[src/rtl/prng_pkg.sv]
// Shared types, constants and the single-step Galois LFSR helper for the
// lfsr_prng_gen pseudo-random word generator.
package prng_pkg;

    // Generator sequencing states.
    typedef enum logic [1:0] {
        IDLE   = 2'd0,
        WARMUP = 2'd1,
        RUN    = 2'd2
    } prng_state_e;

    // x^32 + x^7 + x^5 + x^3 + x^2 + x + 1, bit k = coefficient of x^k.
    localparam logic [31:0] POLY32_DEFAULT = 32'h0000_00AF;

    // Widest LFSR the helper supports.
    localparam int MAX_WIDTH = 64;

    // One Galois shift of a width-bit register held in the low bits of s:
    // shift left, and if the bit leaving the top was set, fold in the taps.
    function automatic logic [MAX_WIDTH-1:0] lfsr_step(
        input logic [MAX_WIDTH-1:0] s,
        input logic [MAX_WIDTH-1:0] taps,
        input int                   width
    );
        logic [MAX_WIDTH-1:0] mask;
        logic [MAX_WIDTH-1:0] nxt;
        mask = (width >= MAX_WIDTH) ? '1 : ((64'd1 << width) - 64'd1);
        nxt  = {s[MAX_WIDTH-2:0], 1'b0} ^ (s[6'(width - 1)] ? taps : '0);
        return nxt & mask;
    endfunction

endpackage : prng_pkg

[src/rtl/lfsr_advance.sv]
// Combinational LFSR advance: applies STEPS Galois shifts to the incoming
// state in a single cycle. Shared by the warm-up and run paths of the top.
module lfsr_advance
    import prng_pkg::*;
#(
    parameter int               WIDTH = 32,
    parameter logic [WIDTH-1:0] TAPS  = WIDTH'(POLY32_DEFAULT),
    parameter int               STEPS = 1
) (
    input  logic [WIDTH-1:0] state_in,
    output logic [WIDTH-1:0] state_out
);

    logic [MAX_WIDTH-1:0] acc;

    // Unrolled chain of STEPS single shifts.
    always_comb begin
        // NOTE: acc is a combinational scratch variable chained through the
        // loop, so it is written with blocking assignments; each iteration
        // must see the previous iteration's result immediately.
        acc = MAX_WIDTH'(state_in);
        for (int i = 0; i < STEPS; i++) begin
            acc = lfsr_step(acc, MAX_WIDTH'(TAPS), WIDTH);
        end
        state_out = acc[WIDTH-1:0];
    end

endmodule : lfsr_advance

[src/rtl/lfsr_prng_gen.sv]
// Parametrised Galois-LFSR pseudo-random word generator with a valid/ready
// output handshake, seed-load handshake, zero-seed guard and an
// IDLE/WARMUP/RUN sequencer.
// Optional build macro PRNG_LOCKUP_RECOVER_EN: adds the sticky lockup_err
// output and recovery from an all-zero state while warming up or running.
module lfsr_prng_gen
    import prng_pkg::prng_state_e, prng_pkg::POLY32_DEFAULT;
#(
    parameter int               WIDTH        = 32,
    parameter logic [WIDTH-1:0] TAPS         = WIDTH'(POLY32_DEFAULT),
    parameter int               OUT_W        = 32,
    parameter int               STEPS        = 1,
    parameter int               WARMUP       = 0,
    parameter logic [WIDTH-1:0] SEED_DEFAULT = WIDTH'(1)
) (
    input  logic             clk,
    input  logic             rst_n,
    input  logic             seed_valid,
    output logic             seed_ready,
    input  logic [WIDTH-1:0] seed,
    output logic             o_valid,
    input  logic             o_ready,
`ifdef PRNG_LOCKUP_RECOVER_EN
    output logic             lockup_err,
`endif
    output logic [OUT_W-1:0] o_data
);

    // Parameter legality, rejected at elaboration.
    if (WIDTH < 3 || WIDTH > 64) begin : g_bad_width
        $fatal(1, "lfsr_prng_gen: WIDTH must be 3..64");
    end
    if (TAPS[0] == 1'b0) begin : g_bad_taps
        $fatal(1, "lfsr_prng_gen: TAPS[0] must be 1");
    end
    if (OUT_W < 1 || OUT_W > WIDTH) begin : g_bad_out_w
        $fatal(1, "lfsr_prng_gen: OUT_W must be 1..WIDTH");
    end
    if (STEPS < 1 || STEPS > WIDTH) begin : g_bad_steps
        $fatal(1, "lfsr_prng_gen: STEPS must be 1..WIDTH");
    end
    if (WARMUP < 0 || WARMUP > 255) begin : g_bad_warmup
        $fatal(1, "lfsr_prng_gen: WARMUP must be 0..255");
    end
    if (SEED_DEFAULT == '0) begin : g_bad_seed_default
        $fatal(1, "lfsr_prng_gen: SEED_DEFAULT must be non-zero");
    end

    localparam logic [7:0] WARM_INIT = 8'(WARMUP);

    logic [WIDTH-1:0] state_q, state_d, state_adv;
    prng_state_e      fsm_q, fsm_d;
    logic [7:0]       warm_cnt_q, warm_cnt_d;
    logic             lockup_det;

    lfsr_advance #(
        .WIDTH (WIDTH),
        .TAPS  (TAPS),
        .STEPS (STEPS)
    ) u_adv (
        .state_in  (state_q),
        .state_out (state_adv)
    );

`ifdef PRNG_LOCKUP_RECOVER_EN
    logic lockup_err_q, lockup_err_d;

    // An all-zero state is a fixed point of the LFSR; flag it while active.
    assign lockup_det = (fsm_q != prng_pkg::IDLE) && (state_q == '0);
    assign lockup_err = lockup_err_q;
`else
    assign lockup_det = 1'b0;
`endif

    // Seed is always accepted once out of reset.
    assign seed_ready = rst_n;
    assign o_valid    = (fsm_q == prng_pkg::RUN) && !lockup_det;
    assign o_data     = state_q[OUT_W-1:0];

    // Next-state selection: seed load wins, then lockup recovery, then the
    // per-state advance.
    always_comb begin
        // NOTE: each next-value is given its hold value first, so every path
        // through the branches assigns it and no latch is inferred.
        state_d    = state_q;
        fsm_d      = fsm_q;
        warm_cnt_d = warm_cnt_q;
`ifdef PRNG_LOCKUP_RECOVER_EN
        lockup_err_d = lockup_err_q;
`endif
        if (seed_valid) begin
            state_d = (seed == '0) ? SEED_DEFAULT : seed;
`ifdef PRNG_LOCKUP_RECOVER_EN
            lockup_err_d = 1'b0;
`endif
            if (WARMUP > 0) begin
                warm_cnt_d = WARM_INIT;
                fsm_d      = prng_pkg::WARMUP;
            end else begin
                fsm_d = prng_pkg::RUN;
            end
        end else if (lockup_det) begin
            state_d = SEED_DEFAULT;
`ifdef PRNG_LOCKUP_RECOVER_EN
            lockup_err_d = 1'b1;
`endif
        end else begin
            case (fsm_q)
                prng_pkg::WARMUP: begin
                    state_d    = state_adv;
                    warm_cnt_d = warm_cnt_q - 8'd1;
                    if (warm_cnt_q == 8'd1) begin
                        fsm_d = prng_pkg::RUN;
                    end
                end
                prng_pkg::RUN: begin
                    if (o_ready) begin
                        state_d = state_adv;
                    end
                end
                default: begin
                    // IDLE: hold.
                end
            endcase
        end
    end

    // State, sequencer and warm-up counter registers.
    always_ff @(posedge clk or negedge rst_n) begin
        // NOTE: sequential state uses non-blocking assignments so all
        // registers update together from pre-edge values.
        if (!rst_n) begin
            state_q    <= SEED_DEFAULT;
            fsm_q      <= prng_pkg::IDLE;
            warm_cnt_q <= '0;
`ifdef PRNG_LOCKUP_RECOVER_EN
            lockup_err_q <= 1'b0;
`endif
        end else begin
            state_q    <= state_d;
            fsm_q      <= fsm_d;
            warm_cnt_q <= warm_cnt_d;
`ifdef PRNG_LOCKUP_RECOVER_EN
            lockup_err_q <= lockup_err_d;
`endif
        end
    end

endmodule : lfsr_prng_gen

[config.mk]
export PLATFORM = asap7
export DESIGN_NAME = lfsr_prng_gen
export DESIGN_NICKNAME = d
export VERILOG_FILES = /design/src/rtl/prng_pkg.sv /design/src/rtl/lfsr_advance.sv /design/src/rtl/lfsr_prng_gen.sv
export SDC_FILE = /design/constraint.sdc
export NUM_CORES = 1
export LEC_CHECK = 0
export BUFFER_PORTS_ARGS = -buffer_cell BUFx4_ASAP7_75t_R
export CORE_MARGIN = 1.5
export CORE_UTILIZATION = 30
export CORNER = TC
export DETAILED_ROUTE_END_ITERATION = 7
export MAX_ROUTING_LAYER = M5
export PLACE_DENSITY = 0.59
export SYNTH_ARGS = -nofsm -noshare
export SYNTH_HDL_FRONTEND = slang
export SYNTH_SLANG_ARGS = --single-unit
[constraint.sdc]
# times in ps, capacitances in fF
create_clock -name clk -period 180 [get_ports clk]
set_input_delay 18 -clock clk [delete_from_list [all_inputs] [get_ports clk]]
set_output_delay 18 -clock clk [all_outputs]
set_load 5 [all_outputs]
[asap7_excerpts/config.mk]
# Some lines of asap7/config.mk
# A value set with ?= is a default, which the design's own settings replace.
export DONT_USE_CELLS          = *x1p*_ASAP7* *xp*_ASAP7*
export DONT_USE_CELLS          += SDF* ICG*
export IO_PLACER_H             ?= M4
export IO_PLACER_V             ?= M5
export PLACE_DENSITY ?= 0.60
export MIN_ROUTING_LAYER       ?= M2
export MIN_CLK_ROUTING_LAYER   ?= M4
export MAX_ROUTING_LAYER       ?= M7
[asap7_excerpts/tech.lef]
# Some lines of asap7/lef/asap7_tech_1x_201209.lef
LAYER M1
  TYPE ROUTING ;
  DIRECTION VERTICAL ;
  PITCH 0.036 ;
  WIDTH 0.018 ;
END M1
LAYER M2
  TYPE ROUTING ;
  DIRECTION HORIZONTAL ;
  WIDTH 0.018 ;
  PITCH 0.045 0.036 ;
END M2
LAYER M3
  TYPE ROUTING ;
  DIRECTION VERTICAL ;
  PITCH 0.036 ;
  WIDTH 0.018 ;
END M3
LAYER M4
  TYPE ROUTING ;
  DIRECTION HORIZONTAL ;
  PITCH 0.048 ;
  WIDTH 0.024 ;
END M4
LAYER M5
  TYPE ROUTING ;
  DIRECTION VERTICAL ;
  PITCH 0.048 ;
  WIDTH 0.024 ;
END M5
LAYER M6
  TYPE ROUTING ;
  DIRECTION HORIZONTAL ;
  PITCH 0.064 ;
  WIDTH 0.032 ;
END M6
LAYER M7
  TYPE ROUTING ;
  DIRECTION VERTICAL ;
  PITCH 0.064 ;
  WIDTH 0.032 ;
  TYPE ROUTING ;
  DIRECTION VERTICAL ;
END M7
# Some lines of asap7/lef/asap7sc7p5t_28_R_1x_220121a.lef
SITE asap7sc7p5t
  CLASS CORE ;
  SIZE 0.054 BY 0.270 ;
END asap7sc7p5t
[asap7_excerpts/setRC.tcl]
# Some lines of asap7/setRC.tcl
# Resistance in kohm and capacitance in fF, per um of wire. Final timing uses extracted values instead.
set_layer_rc -layer M2 -resistance 4.62311E-02 -capacitance 1.84542E-01
set_layer_rc -layer M3 -resistance 3.63251E-02 -capacitance 1.53955E-01
set_layer_rc -layer M4 -resistance 2.03083E-02 -capacitance 1.89434E-01
set_layer_rc -layer M5 -resistance 1.93005E-02 -capacitance 1.71593E-01
set_layer_rc -layer M6 -resistance 1.18619E-02 -capacitance 1.76146E-01
set_layer_rc -layer M7 -resistance 1.25311E-02 -capacitance 1.47030E-01
set_wire_rc -signal -resistance 3.23151E-02 -capacitance 1.73323E-01
set_wire_rc -clock -resistance 5.13971E-02 -capacitance 1.44549E-01
[asap7_excerpts/cells.lib]
/* An excerpt, not the whole library; the values are those that the flow read. Cells: for some kinds
   of gate, the type with the most instances after synthesis. Some cells of the worst setup path
   after layout are included. Delay tables are given for some arcs of that path, cut to the rows and
   columns near its slews and loads. Of an arc's conditions, only those that set its delay on the
   path are kept. Units and nominal conditions, the same in each file, are given once. Other cells,
   attributes and tables are omitted. */
/* asap7/lib/NLDM/asap7sc7p5t_AO_RVT_TT_nldm_211120.lib.gz */
library (asap7sc7p5t_AO_RVT_TT_nldm_211120) {
  delay_model : table_lookup;
  capacitive_load_unit (1,ff);
  leakage_power_unit : "1pW";
  time_unit : "1ps";
  voltage_unit : "1V";
  input_threshold_pct_fall : 50;
  input_threshold_pct_rise : 50;
  nom_temperature : 25;
  nom_voltage : 0.7;
  output_threshold_pct_fall : 50;
  output_threshold_pct_rise : 50;
  slew_lower_threshold_pct_fall : 10;
  slew_lower_threshold_pct_rise : 10;
  slew_upper_threshold_pct_fall : 90;
  slew_upper_threshold_pct_rise : 90;
  operating_conditions (PVT_0P7V_25C) {
    process : 1;
    temperature : 25;
    voltage : 0.7;
  }
  lu_table_template (delay_template_7x7_x1) {
    variable_1 : input_net_transition;
    variable_2 : total_output_net_capacitance;
  }
  cell (AO21x1_ASAP7_75t_R) {
    area : 0.08748;
    leakage_power () {
      value : 121.333;
    }
    pin (Y) {
      direction : output;
      function : "(A1 * A2) + (B)";
    }
    pin (A1) {
      direction : input;
      capacitance : 0.556025;
    }
    pin (A2) {
      direction : input;
      capacitance : 0.57002;
    }
    pin (B) {
      direction : input;
      capacitance : 0.570737;
    }
  }
  cell (AO21x2_ASAP7_75t_R) {
    area : 0.10206;
    pin (Y) {
      direction : output;
      function : "(A1 * A2) + (B)";
      timing () {
        related_pin : "B";
        timing_sense : positive_unate;
        timing_type : combinational;
        when : "(!A1 * A2)";
        cell_fall (delay_template_7x7_x1) {
          index_1 ("5, 10, 20");
          index_2 ("1.44, 2.88");
          values ( \
            "25.3696, 28.8538", \
            "26.6295, 30.1124", \
            "29.1894, 32.6963" \
          );
        }
      }
    }
    pin (A1) {
      direction : input;
      capacitance : 0.556339;
    }
    pin (A2) {
      direction : input;
      capacitance : 0.5718;
    }
    pin (B) {
      direction : input;
      capacitance : 0.572446;
    }
  }
}
/* asap7/lib/NLDM/asap7sc7p5t_INVBUF_RVT_TT_nldm_220122.lib.gz */
library (asap7sc7p5t_INVBUF_RVT_TT_nldm_211120) {
  lu_table_template (delay_template_7x7_x1) {
    variable_1 : input_net_transition;
    variable_2 : total_output_net_capacitance;
  }
  cell (BUFx2_ASAP7_75t_R) {
    area : 0.0729;
    leakage_power () {
      value : 136.426;
    }
    pin (Y) {
      direction : output;
      function : "A";
    }
    pin (A) {
      direction : input;
      capacitance : 0.534279;
    }
  }
  cell (BUFx6f_ASAP7_75t_R) {
    area : 0.1458;
    pin (Y) {
      direction : output;
      function : "A";
      timing () {
        related_pin : "A";
        timing_sense : positive_unate;
        timing_type : combinational;
        cell_fall (delay_template_7x7_x1) {
          index_1 ("10, 20, 40");
          index_2 ("5.76, 11.52, 23.04");
          values ( \
            "19.9362, 23.7036, 30.4251", \
            "23.4789, 27.2467, 33.9522", \
            "29.6023, 33.501, 40.2615" \
          );
        }
      }
    }
    pin (A) {
      direction : input;
      capacitance : 1.20287;
    }
  }
  cell (INVx1_ASAP7_75t_R) {
    area : 0.04374;
    leakage_power () {
      value : 51.1588;
    }
    pin (Y) {
      direction : output;
      function : "!A";
    }
    pin (A) {
      direction : input;
      capacitance : 0.619928;
    }
  }
  cell (INVx4_ASAP7_75t_R) {
    area : 0.08748;
    pin (Y) {
      direction : output;
      function : "!A";
      timing () {
        related_pin : "A";
        timing_sense : negative_unate;
        timing_type : combinational;
        cell_rise (delay_template_7x7_x1) {
          index_1 ("20, 40, 80");
          index_2 ("2.88, 5.76");
          values ( \
            "11.1416, 14.9496", \
            "14.9641, 20.2065", \
            "20.1329, 27.3178" \
          );
        }
      }
    }
    pin (A) {
      direction : input;
      capacitance : 2.33645;
    }
  }
}
/* asap7/lib/NLDM/asap7sc7p5t_OA_RVT_TT_nldm_211120.lib.gz */
library (asap7sc7p5t_OA_RVT_TT_nldm_211120) {
  lu_table_template (delay_template_7x7_x1) {
    variable_1 : input_net_transition;
    variable_2 : total_output_net_capacitance;
  }
  cell (OA211x2_ASAP7_75t_R) {
    area : 0.11664;
    leakage_power () {
      value : 158.446;
    }
    pin (Y) {
      direction : output;
      function : "(A1 * B * C) + (A2 * B * C)";
      timing () {
        related_pin : "A2";
        timing_sense : positive_unate;
        timing_type : combinational;
        cell_fall (delay_template_7x7_x1) {
          index_1 ("20, 40");
          index_2 ("1.44, 2.88");
          values ( \
            "35.7935, 39.7477", \
            "42.454, 46.3592" \
          );
        }
      }
    }
    pin (A1) {
      direction : input;
      capacitance : 0.488092;
    }
    pin (A2) {
      direction : input;
      capacitance : 0.516908;
    }
    pin (B) {
      direction : input;
      capacitance : 0.393812;
    }
    pin (C) {
      direction : input;
      capacitance : 0.404454;
    }
  }
}
/* asap7/lib/NLDM/asap7sc7p5t_SEQ_RVT_TT_nldm_220123.lib */
library (asap7sc7p5t_SEQ_RVT_TT_nldm_220123) {
  lu_table_template (delay_template_7x7) {
    variable_1 : input_net_transition;
    variable_2 : total_output_net_capacitance;
  }
  cell (DFFASRHQNx1_ASAP7_75t_R) {
    area : 0.37908;
    leakage_power () {
      value : 288.555;
    }
    pin (QN) {
      direction : output;
      function : "IQN";
      timing () {
        related_pin : "CLK";
        timing_sense : non_unate;
        timing_type : rising_edge;
        cell_fall (delay_template_7x7) {
          index_1 ("10, 20, 40, 80");
          index_2 ("2.88, 5.76, 11.52");
          values ( \
            "68.9454, 82.3745, 103.994", \
            "72.3062, 85.7377, 107.359", \
            "77.9739, 91.4094, 113.046", \
            "86.1947, 99.6339, 121.274" \
          );
        }
      }
    }
    pin (CLK) {
      direction : input;
      capacitance : 0.462899;
    }
    pin (D) {
      direction : input;
      capacitance : 0.561679;
    }
    pin (RESETN) {
      direction : input;
      capacitance : 0.73979;
    }
    pin (SETN) {
      direction : input;
      capacitance : 1.07945;
    }
    ff (IQN,IQNN) {
      clear : "!SETN";
      clocked_on : "CLK";
      next_state : "!D";
      preset : "!RESETN";
    }
  }
}
/* asap7/lib/NLDM/asap7sc7p5t_SIMPLE_RVT_TT_nldm_211120.lib.gz */
library (asap7sc7p5t_SIMPLE_RVT_TT_nldm_211120) {
  lu_table_template (delay_template_7x7_x1) {
    variable_1 : input_net_transition;
    variable_2 : total_output_net_capacitance;
  }
  cell (NAND2x2_ASAP7_75t_R) {
    area : 0.1458;
    pin (Y) {
      direction : output;
      function : "(!A) + (!B)";
      timing () {
        related_pin : "A";
        timing_sense : negative_unate;
        timing_type : combinational;
        cell_fall (delay_template_7x7_x1) {
          index_1 ("5, 10");
          index_2 ("1.44, 2.88");
          values ( \
            "7.44226, 9.55739", \
            "8.75903, 10.8969" \
          );
        }
      }
    }
    pin (A) {
      direction : input;
      capacitance : 1.92205;
    }
    pin (B) {
      direction : input;
      capacitance : 2.03952;
    }
  }
}
After elaboration in Yosys (flattened, before gate mapping)
Index checks and enable logic that the tools add are counted.

Magnitude comparators: 0. Eq/ne operators: 4. Add/sub/neg operators: 1. Muxes and demuxes: 8. Multipliers: 0. Div/mod/pow operators: 0. Reduce and logical (&&, ||, !) cells: 7. Bitwise logic cells: 2. Shift operators: 0.

Operators by type and width (count): $mux 32 (3); $pmux 32 s2 (1); $logic_not 32->1 (1); $xor 32x32->32 (1); $eq 8x1->1 const B (1); $mux 8 (1); $sub 8x1->8 const B (1); $mux 2 (3); $reduce_and 2->1 (3); $reduce_bool 2->1 (2); $ne 3x3->1 const B (1); $reduce_bool 3->1 (1); $eq 2x1->1 const B (1); $eq 2x2->1 const B (1); $not 1->1 (1).

Output and inout port bits: 34. Memories: 0. Latch bits: 0. Memory bits (read-only): 0. RAM bits: 0. Logic and storage cells: 25. Bits in registers: 42.

Longest topological paths before layout
Word-level depth: 5. Depth in mapped cells: 6. Gate-level depth less buffers: 4.

Cells and area by module
From an unflattened synthesis, not the netlist that was laid out.

Cells, all modules: 253. Area, all modules: 30.501 µm².

By module, submodules not included: lfsr_prng_gen (instances 1, area each 27.731 µm², cells an instance 221); lfsr_advance (instances 1, area each 2.770 µm², cells an instance 32).

Worst setup path after synthesis
Ideal clock, no wire load.

Path type: reg2reg. Start point: register fsm_q[1]. End point: register state_q[0] (netlist: o_data[0]). Required time: 161.3 ps. Setup slack: -19.2 ps. Arrival time: 180.5 ps. Period minus slack after synthesis: 199.2 ps. Cell stages (with the launch flop): 6. Buffers on the path: 1. Library setup time: 18.7 ps. Path through: DFFASRHQNx1 -> INVx4 -> BUFx12f -> AO31x2 -> AND3x1 -> AO21x2.

Word-level cells in the longest chain between the ends: 3.

RTL lines: start, declared (line lfsr_prng_gen.sv:52) `prng_state_e fsm_q, fsm_d;`; start signal, assigned (line lfsr_prng_gen.sv:134) `fsm_q <= prng_pkg::IDLE;`; start signal, assigned (line lfsr_prng_gen.sv:141) `fsm_q <= fsm_d;`; $eq 2x2->1 (*); via o_valid (line lfsr_prng_gen.sv:21) `output logic o_valid,`; $pmux 32 s2, or another cell as far along (line lfsr_prng_gen.sv:108) `case (fsm_q)`; $mux 32 / $reduce_and 2->1 (equally long branches); end signal, assigned (line lfsr_prng_gen.sv:140) `state_q <= state_d;`; end, declared (line lfsr_prng_gen.sv:51) `logic [WIDTH-1:0] state_q, state_d, state_adv;`.

The timed path passes the listed nets; every way through them passes the cells marked *. A chain may end at the register's enable or synchronous reset.

Final worst setup path
Start point: register fsm_q[1]. End point: register state_q[28] (netlist: o_data[28]).

Word-level cells in the longest chain between the ends: 3.

RTL lines (line): $eq 2x2->1 / $eq 2x1->1 (equally long branches) (lfsr_prng_gen.sv:108); $pmux 32 s2, or another cell as far along (lfsr_prng_gen.sv:108); $mux 32 / $reduce_and 2->1 (equally long branches).

Parallel ways exist; a longest one is shown, timed or not.

Cells and area after synthesis, for the excerpt's cell types
Instances and area: AO21x1 (count 34, total area 2.974 µm²); DFFASRHQNx1 (count 33, total area 12.510 µm²); INVx1 (count 31, total area 1.356 µm²); OA211x2 (count 27, total area 3.149 µm²); AO21x2 (count 25, total area 2.552 µm²); BUFx2 (count 8, total area 0.583 µm²); BUFx6f (count 2, total area 0.292 µm²); INVx4 (count 2, total area 0.175 µm²); NAND2x2 (count 1, total area 0.146 µm²); types not in the excerpt (15) (count 43, total area 5.059 µm²); total (count 206, total area 28.796 µm²).

Cell delays on the worst setup path of the routed design
With extracted wires. A load is pins plus wire; the timer also models wire resistance, so a delay can differ from the table's value at that load.

Path type: reg2reg. Launch clock arrival: 49.6 ps.

Arc by arc: DFFASRHQNx1 (arc CLK to QN, edge in and out rise to fall, input wire delay 0.0 ps, input slew 28.9 ps, load capacitance 3.07 fF, cell delay 75.6 ps, arrival at the output 125.2 ps); INVx4 (arc A to Y, edge in and out fall to rise, input wire delay 0.2 ps, input slew 39.8 ps, load capacitance 4.66 fF, cell delay 18.0 ps, arrival at the output 143.4 ps); BUFx6f (arc A to Y, edge in and out rise to rise, input wire delay 0.4 ps, input slew 21.7 ps, load capacitance 3.55 fF, cell delay 20.6 ps, arrival at the output 164.5 ps); NAND2x2 (arc A to Y, edge in and out rise to fall, input wire delay 0.3 ps, input slew 10.0 ps, load capacitance 2.49 fF, cell delay 10.3 ps, arrival at the output 175.1 ps); BUFx6f (arc A to Y, edge in and out fall to fall, input wire delay 0.1 ps, input slew 18.1 ps, load capacitance 11.30 fF, cell delay 24.4 ps, arrival at the output 199.6 ps); OA211x2 (arc A2 to Y, edge in and out fall to fall, input wire delay 4.6 ps, input slew 23.9 ps, load capacitance 0.72 fF, cell delay 35.1 ps, arrival at the output 239.3 ps); AO21x2 (arc B to Y, edge in and out fall to fall, input wire delay 0.1 ps, input slew 12.9 ps, load capacitance 0.76 fF, cell delay 25.7 ps, arrival at the output 265.1 ps).

Arrival time: 265.1 ps. Required time: 227.5 ps. Setup slack: -37.6 ps.

==> run metrics <==
Max Fclk 4596 MHz; pre-CTS WS -21.51 ps; CP Launch Type flip-flop; Initial Util 31.18%; Pwr Density 13640 nW/um^2; pins over their slew limit 0; most common cell after layout, fill and taps aside BUFx2; Mean Syn Cell Area 0.1398 sq um; Synth-to-Final Area Change 55.49%; hold_ws around 5.4 ps; Synth area leaders DFFASRHQNx1 43%, OA211x2 11%, AO21x1 10%; Worst EP required approximately 230 ps; Final Hold Viols 0; M2 Wirelength 300 um; clk sinks 33; fillers 491; number of max-cap violations 0; most frequent cells in the layout 39 x BUFx2, 36 x BUFx4, 34 x AO21x1; cells along the critical path INVx4 > BUFx6f > NAND2x2 > BUFx6f > OA211x2 > AO21x2; mapped cell area approximately 29 sq um; core area between 90 and 100 sq um; drt wl/cell about 1.8 um; CP Max Fanout 16; die area 163.8 sq um; critical path capture point type flip-flop; Simple-Gate Fraction of Synth Area under 10%; CTS tree built; Total GRT Usage 7.753%; GRT overflow 0; via count approximately 2600; worst stage delay on the critical path 76 ps; DRT iter0 DRCs 94; worst vdd ir 0.003384 V; Seq/Total Area, Yosys a little over two fifths; largest family of logic cells by synthesized area compound AO/OA/AOI/OAI gates; M3 WL 368 um; Synth area leader DFFASRHQNx1; Setup CP Type flip-flop to flip-flop; Port Buffers 69; Skew-Pair Late Insertion Delay 51 ps; Finished Layout Cells 427; setup TNS -1113 ps; # IOs 70; vias per cell approximately 6.1; first-pass GRT wire length 1.256 mm; Antenna Cells 0; Mapped Cells 206; xor/xnor share of the synthesized area 2.785%; Slowest cell on crit path DFFASRHQNx1; largest net degree at the start of global routing 31; Compound-Gate Fraction of Synth Area 32.96%; failing checks setup timing; most frequent CP cell BUFx6f; CTS Buffer Depth 2; HP Class input port to flip-flop; Post-DRT Antenna Nets 0; post-synthesis adder-cell area fraction 0%; Util after Layout approximately half; total wire length slightly below 800 um; CTS buffer count 5; layout cell share with drive strength beyond 1 63.31%; critical path arrival 265 ps; CTS clk-pin slew, worst paths 31 ps; DP HPWL 561.4 um; status finished with violations; Yosys reg bits 33; DR pass1 iterations 4; Tmin final 217.6 ps; final worst clock skew 4.077 ps; post-synth top area share 43.44%; Die Y 12.80 um; Die Wd 12.80 um; final RePlAce weighted congestion about 0.56; Yosys Warn Count 1; cell count after placement 373; Leakage roughly 36 nW; Finish-stage setup viols 37; # rows 35; layout net count 393; Setup WS post-layout -37.60 ps; routed wl M4 between 60 and 70 um; H-tree levels 2; root buf cell BUFx2; fin crit share 120.9%; Slew headroom between 70% and 80%; RSZ-0062 raised after global routing true; number of global-route vias before repair 2517; worst slew pin tran 83.78 ps; synth unique cells 24; DRC 0
final timing paths:
path / slack (ps) / end / from / cells past startpoint
setup / recovery: -38 / o_data[28] / fsm_q[1] / 6
hold / removal: 5 / o_data[2] / seed[2] / 4
setup reg to reg: -38 / o_data[28] / fsm_q[1] / 6
hold reg to reg: 75 / o_data[3] / o_data[3] / 2
max in group asynchronous: 125 / o_data[0] / rst_n / 4
min in group asynchronous: 15 / o_data[11] / rst_n / 4
cells by family (layout without fill, tap and decap cells):
family | Yosys count | in the layout
buffers and inverters | 52 | 171
and+or+nand+nor | 23 | 23
xor gates and xnor gates | 5 | 5
AOI/OAI and AO/OA | 92 | 92
other | 1 | 33
DFF | 33 | 33
final cells by class:
cell class / instances / area [sq um] / share of cell area [%]
tap: 70 / 2.041 / 4.559
sequential: 33 / 12.51 / 27.94
inverter: 34 / 2.027 / 4.526
clock buffer: 7 / 0.6124 / 1.368
multi-input combinational: 120 / 12.51 / 27.94
tie: 33 / 1.443 / 3.224
timing repair buffer: 130 / 13.63 / 30.45
power breakdown:
| part | switching (mW) | internal (mW) |
|---|---|---|
| sequential | 0.0117 | 0.199 |
| combinational | 0.128 | 0.149 |
| clock | 0.0705 | 0.0523 |
| total | 0.210 | 0.400 |
stage by stage:
stage / area [sq um] / power, mW
after global placement: 38.81 / 0.4488
final: 44.78 / 0.6109
after detailed placement: 38.81 / 0.4493
after CTS: 43.73 / 0.6001
after floorplan: 30.31 / 0.3685
after global routing: 44.78 / 0.6325
synthesized netlist by cell type, drive strengths merged:
cell	count
TIEHI	1
XOR2	1
AO21	59
OR2	1
OA211	27
OAI21	4
OR4	6
AO32	1
INV	34
DFFASRHQN	33
NOR2	3
OR5	2
BUF	18
AND3	5
XNOR2	4
NAND2	6
AO31	1
registers in the layout, indices dropped and copies added (netlist names):
signal,cells
fsm_q,1
o_data,32
layer usage:
| layer | up-vias | part of all wire (%) | track usage [%] |
|---|---|---|---|
| M6 | 0 | 0 | - |
| M3 | 162 | 47 | 11.67 |
| M4 | 46 | 8.8 | 2.104 |
| M5 | 0 | 5.7 | 2.611 |
| M2 | 1422 | 38 | 12.79 |
| M7 | - | 0 | - |
| M1 | 977 | - | - |
timing repair:
item                                    4_1_cts  5_1_grt
pin swaps                                     0        1
setup buffers                                10        4
endpoints found under the setup margin       61       65
hold buffers                                 33        0
gates resized for setup                      43       38
endpoints found under the hold margin        42        0
worst max-delay path: cells and delay by family, from the launching register on:
kind	cells	cell delay, ps
buffers and inverters	3	63
AOI/OAI and AO/OA	2	61
DFF	1	76
and+or+nand+nor	1	10
No activity file was read; power rests on OpenSTA's default activity.
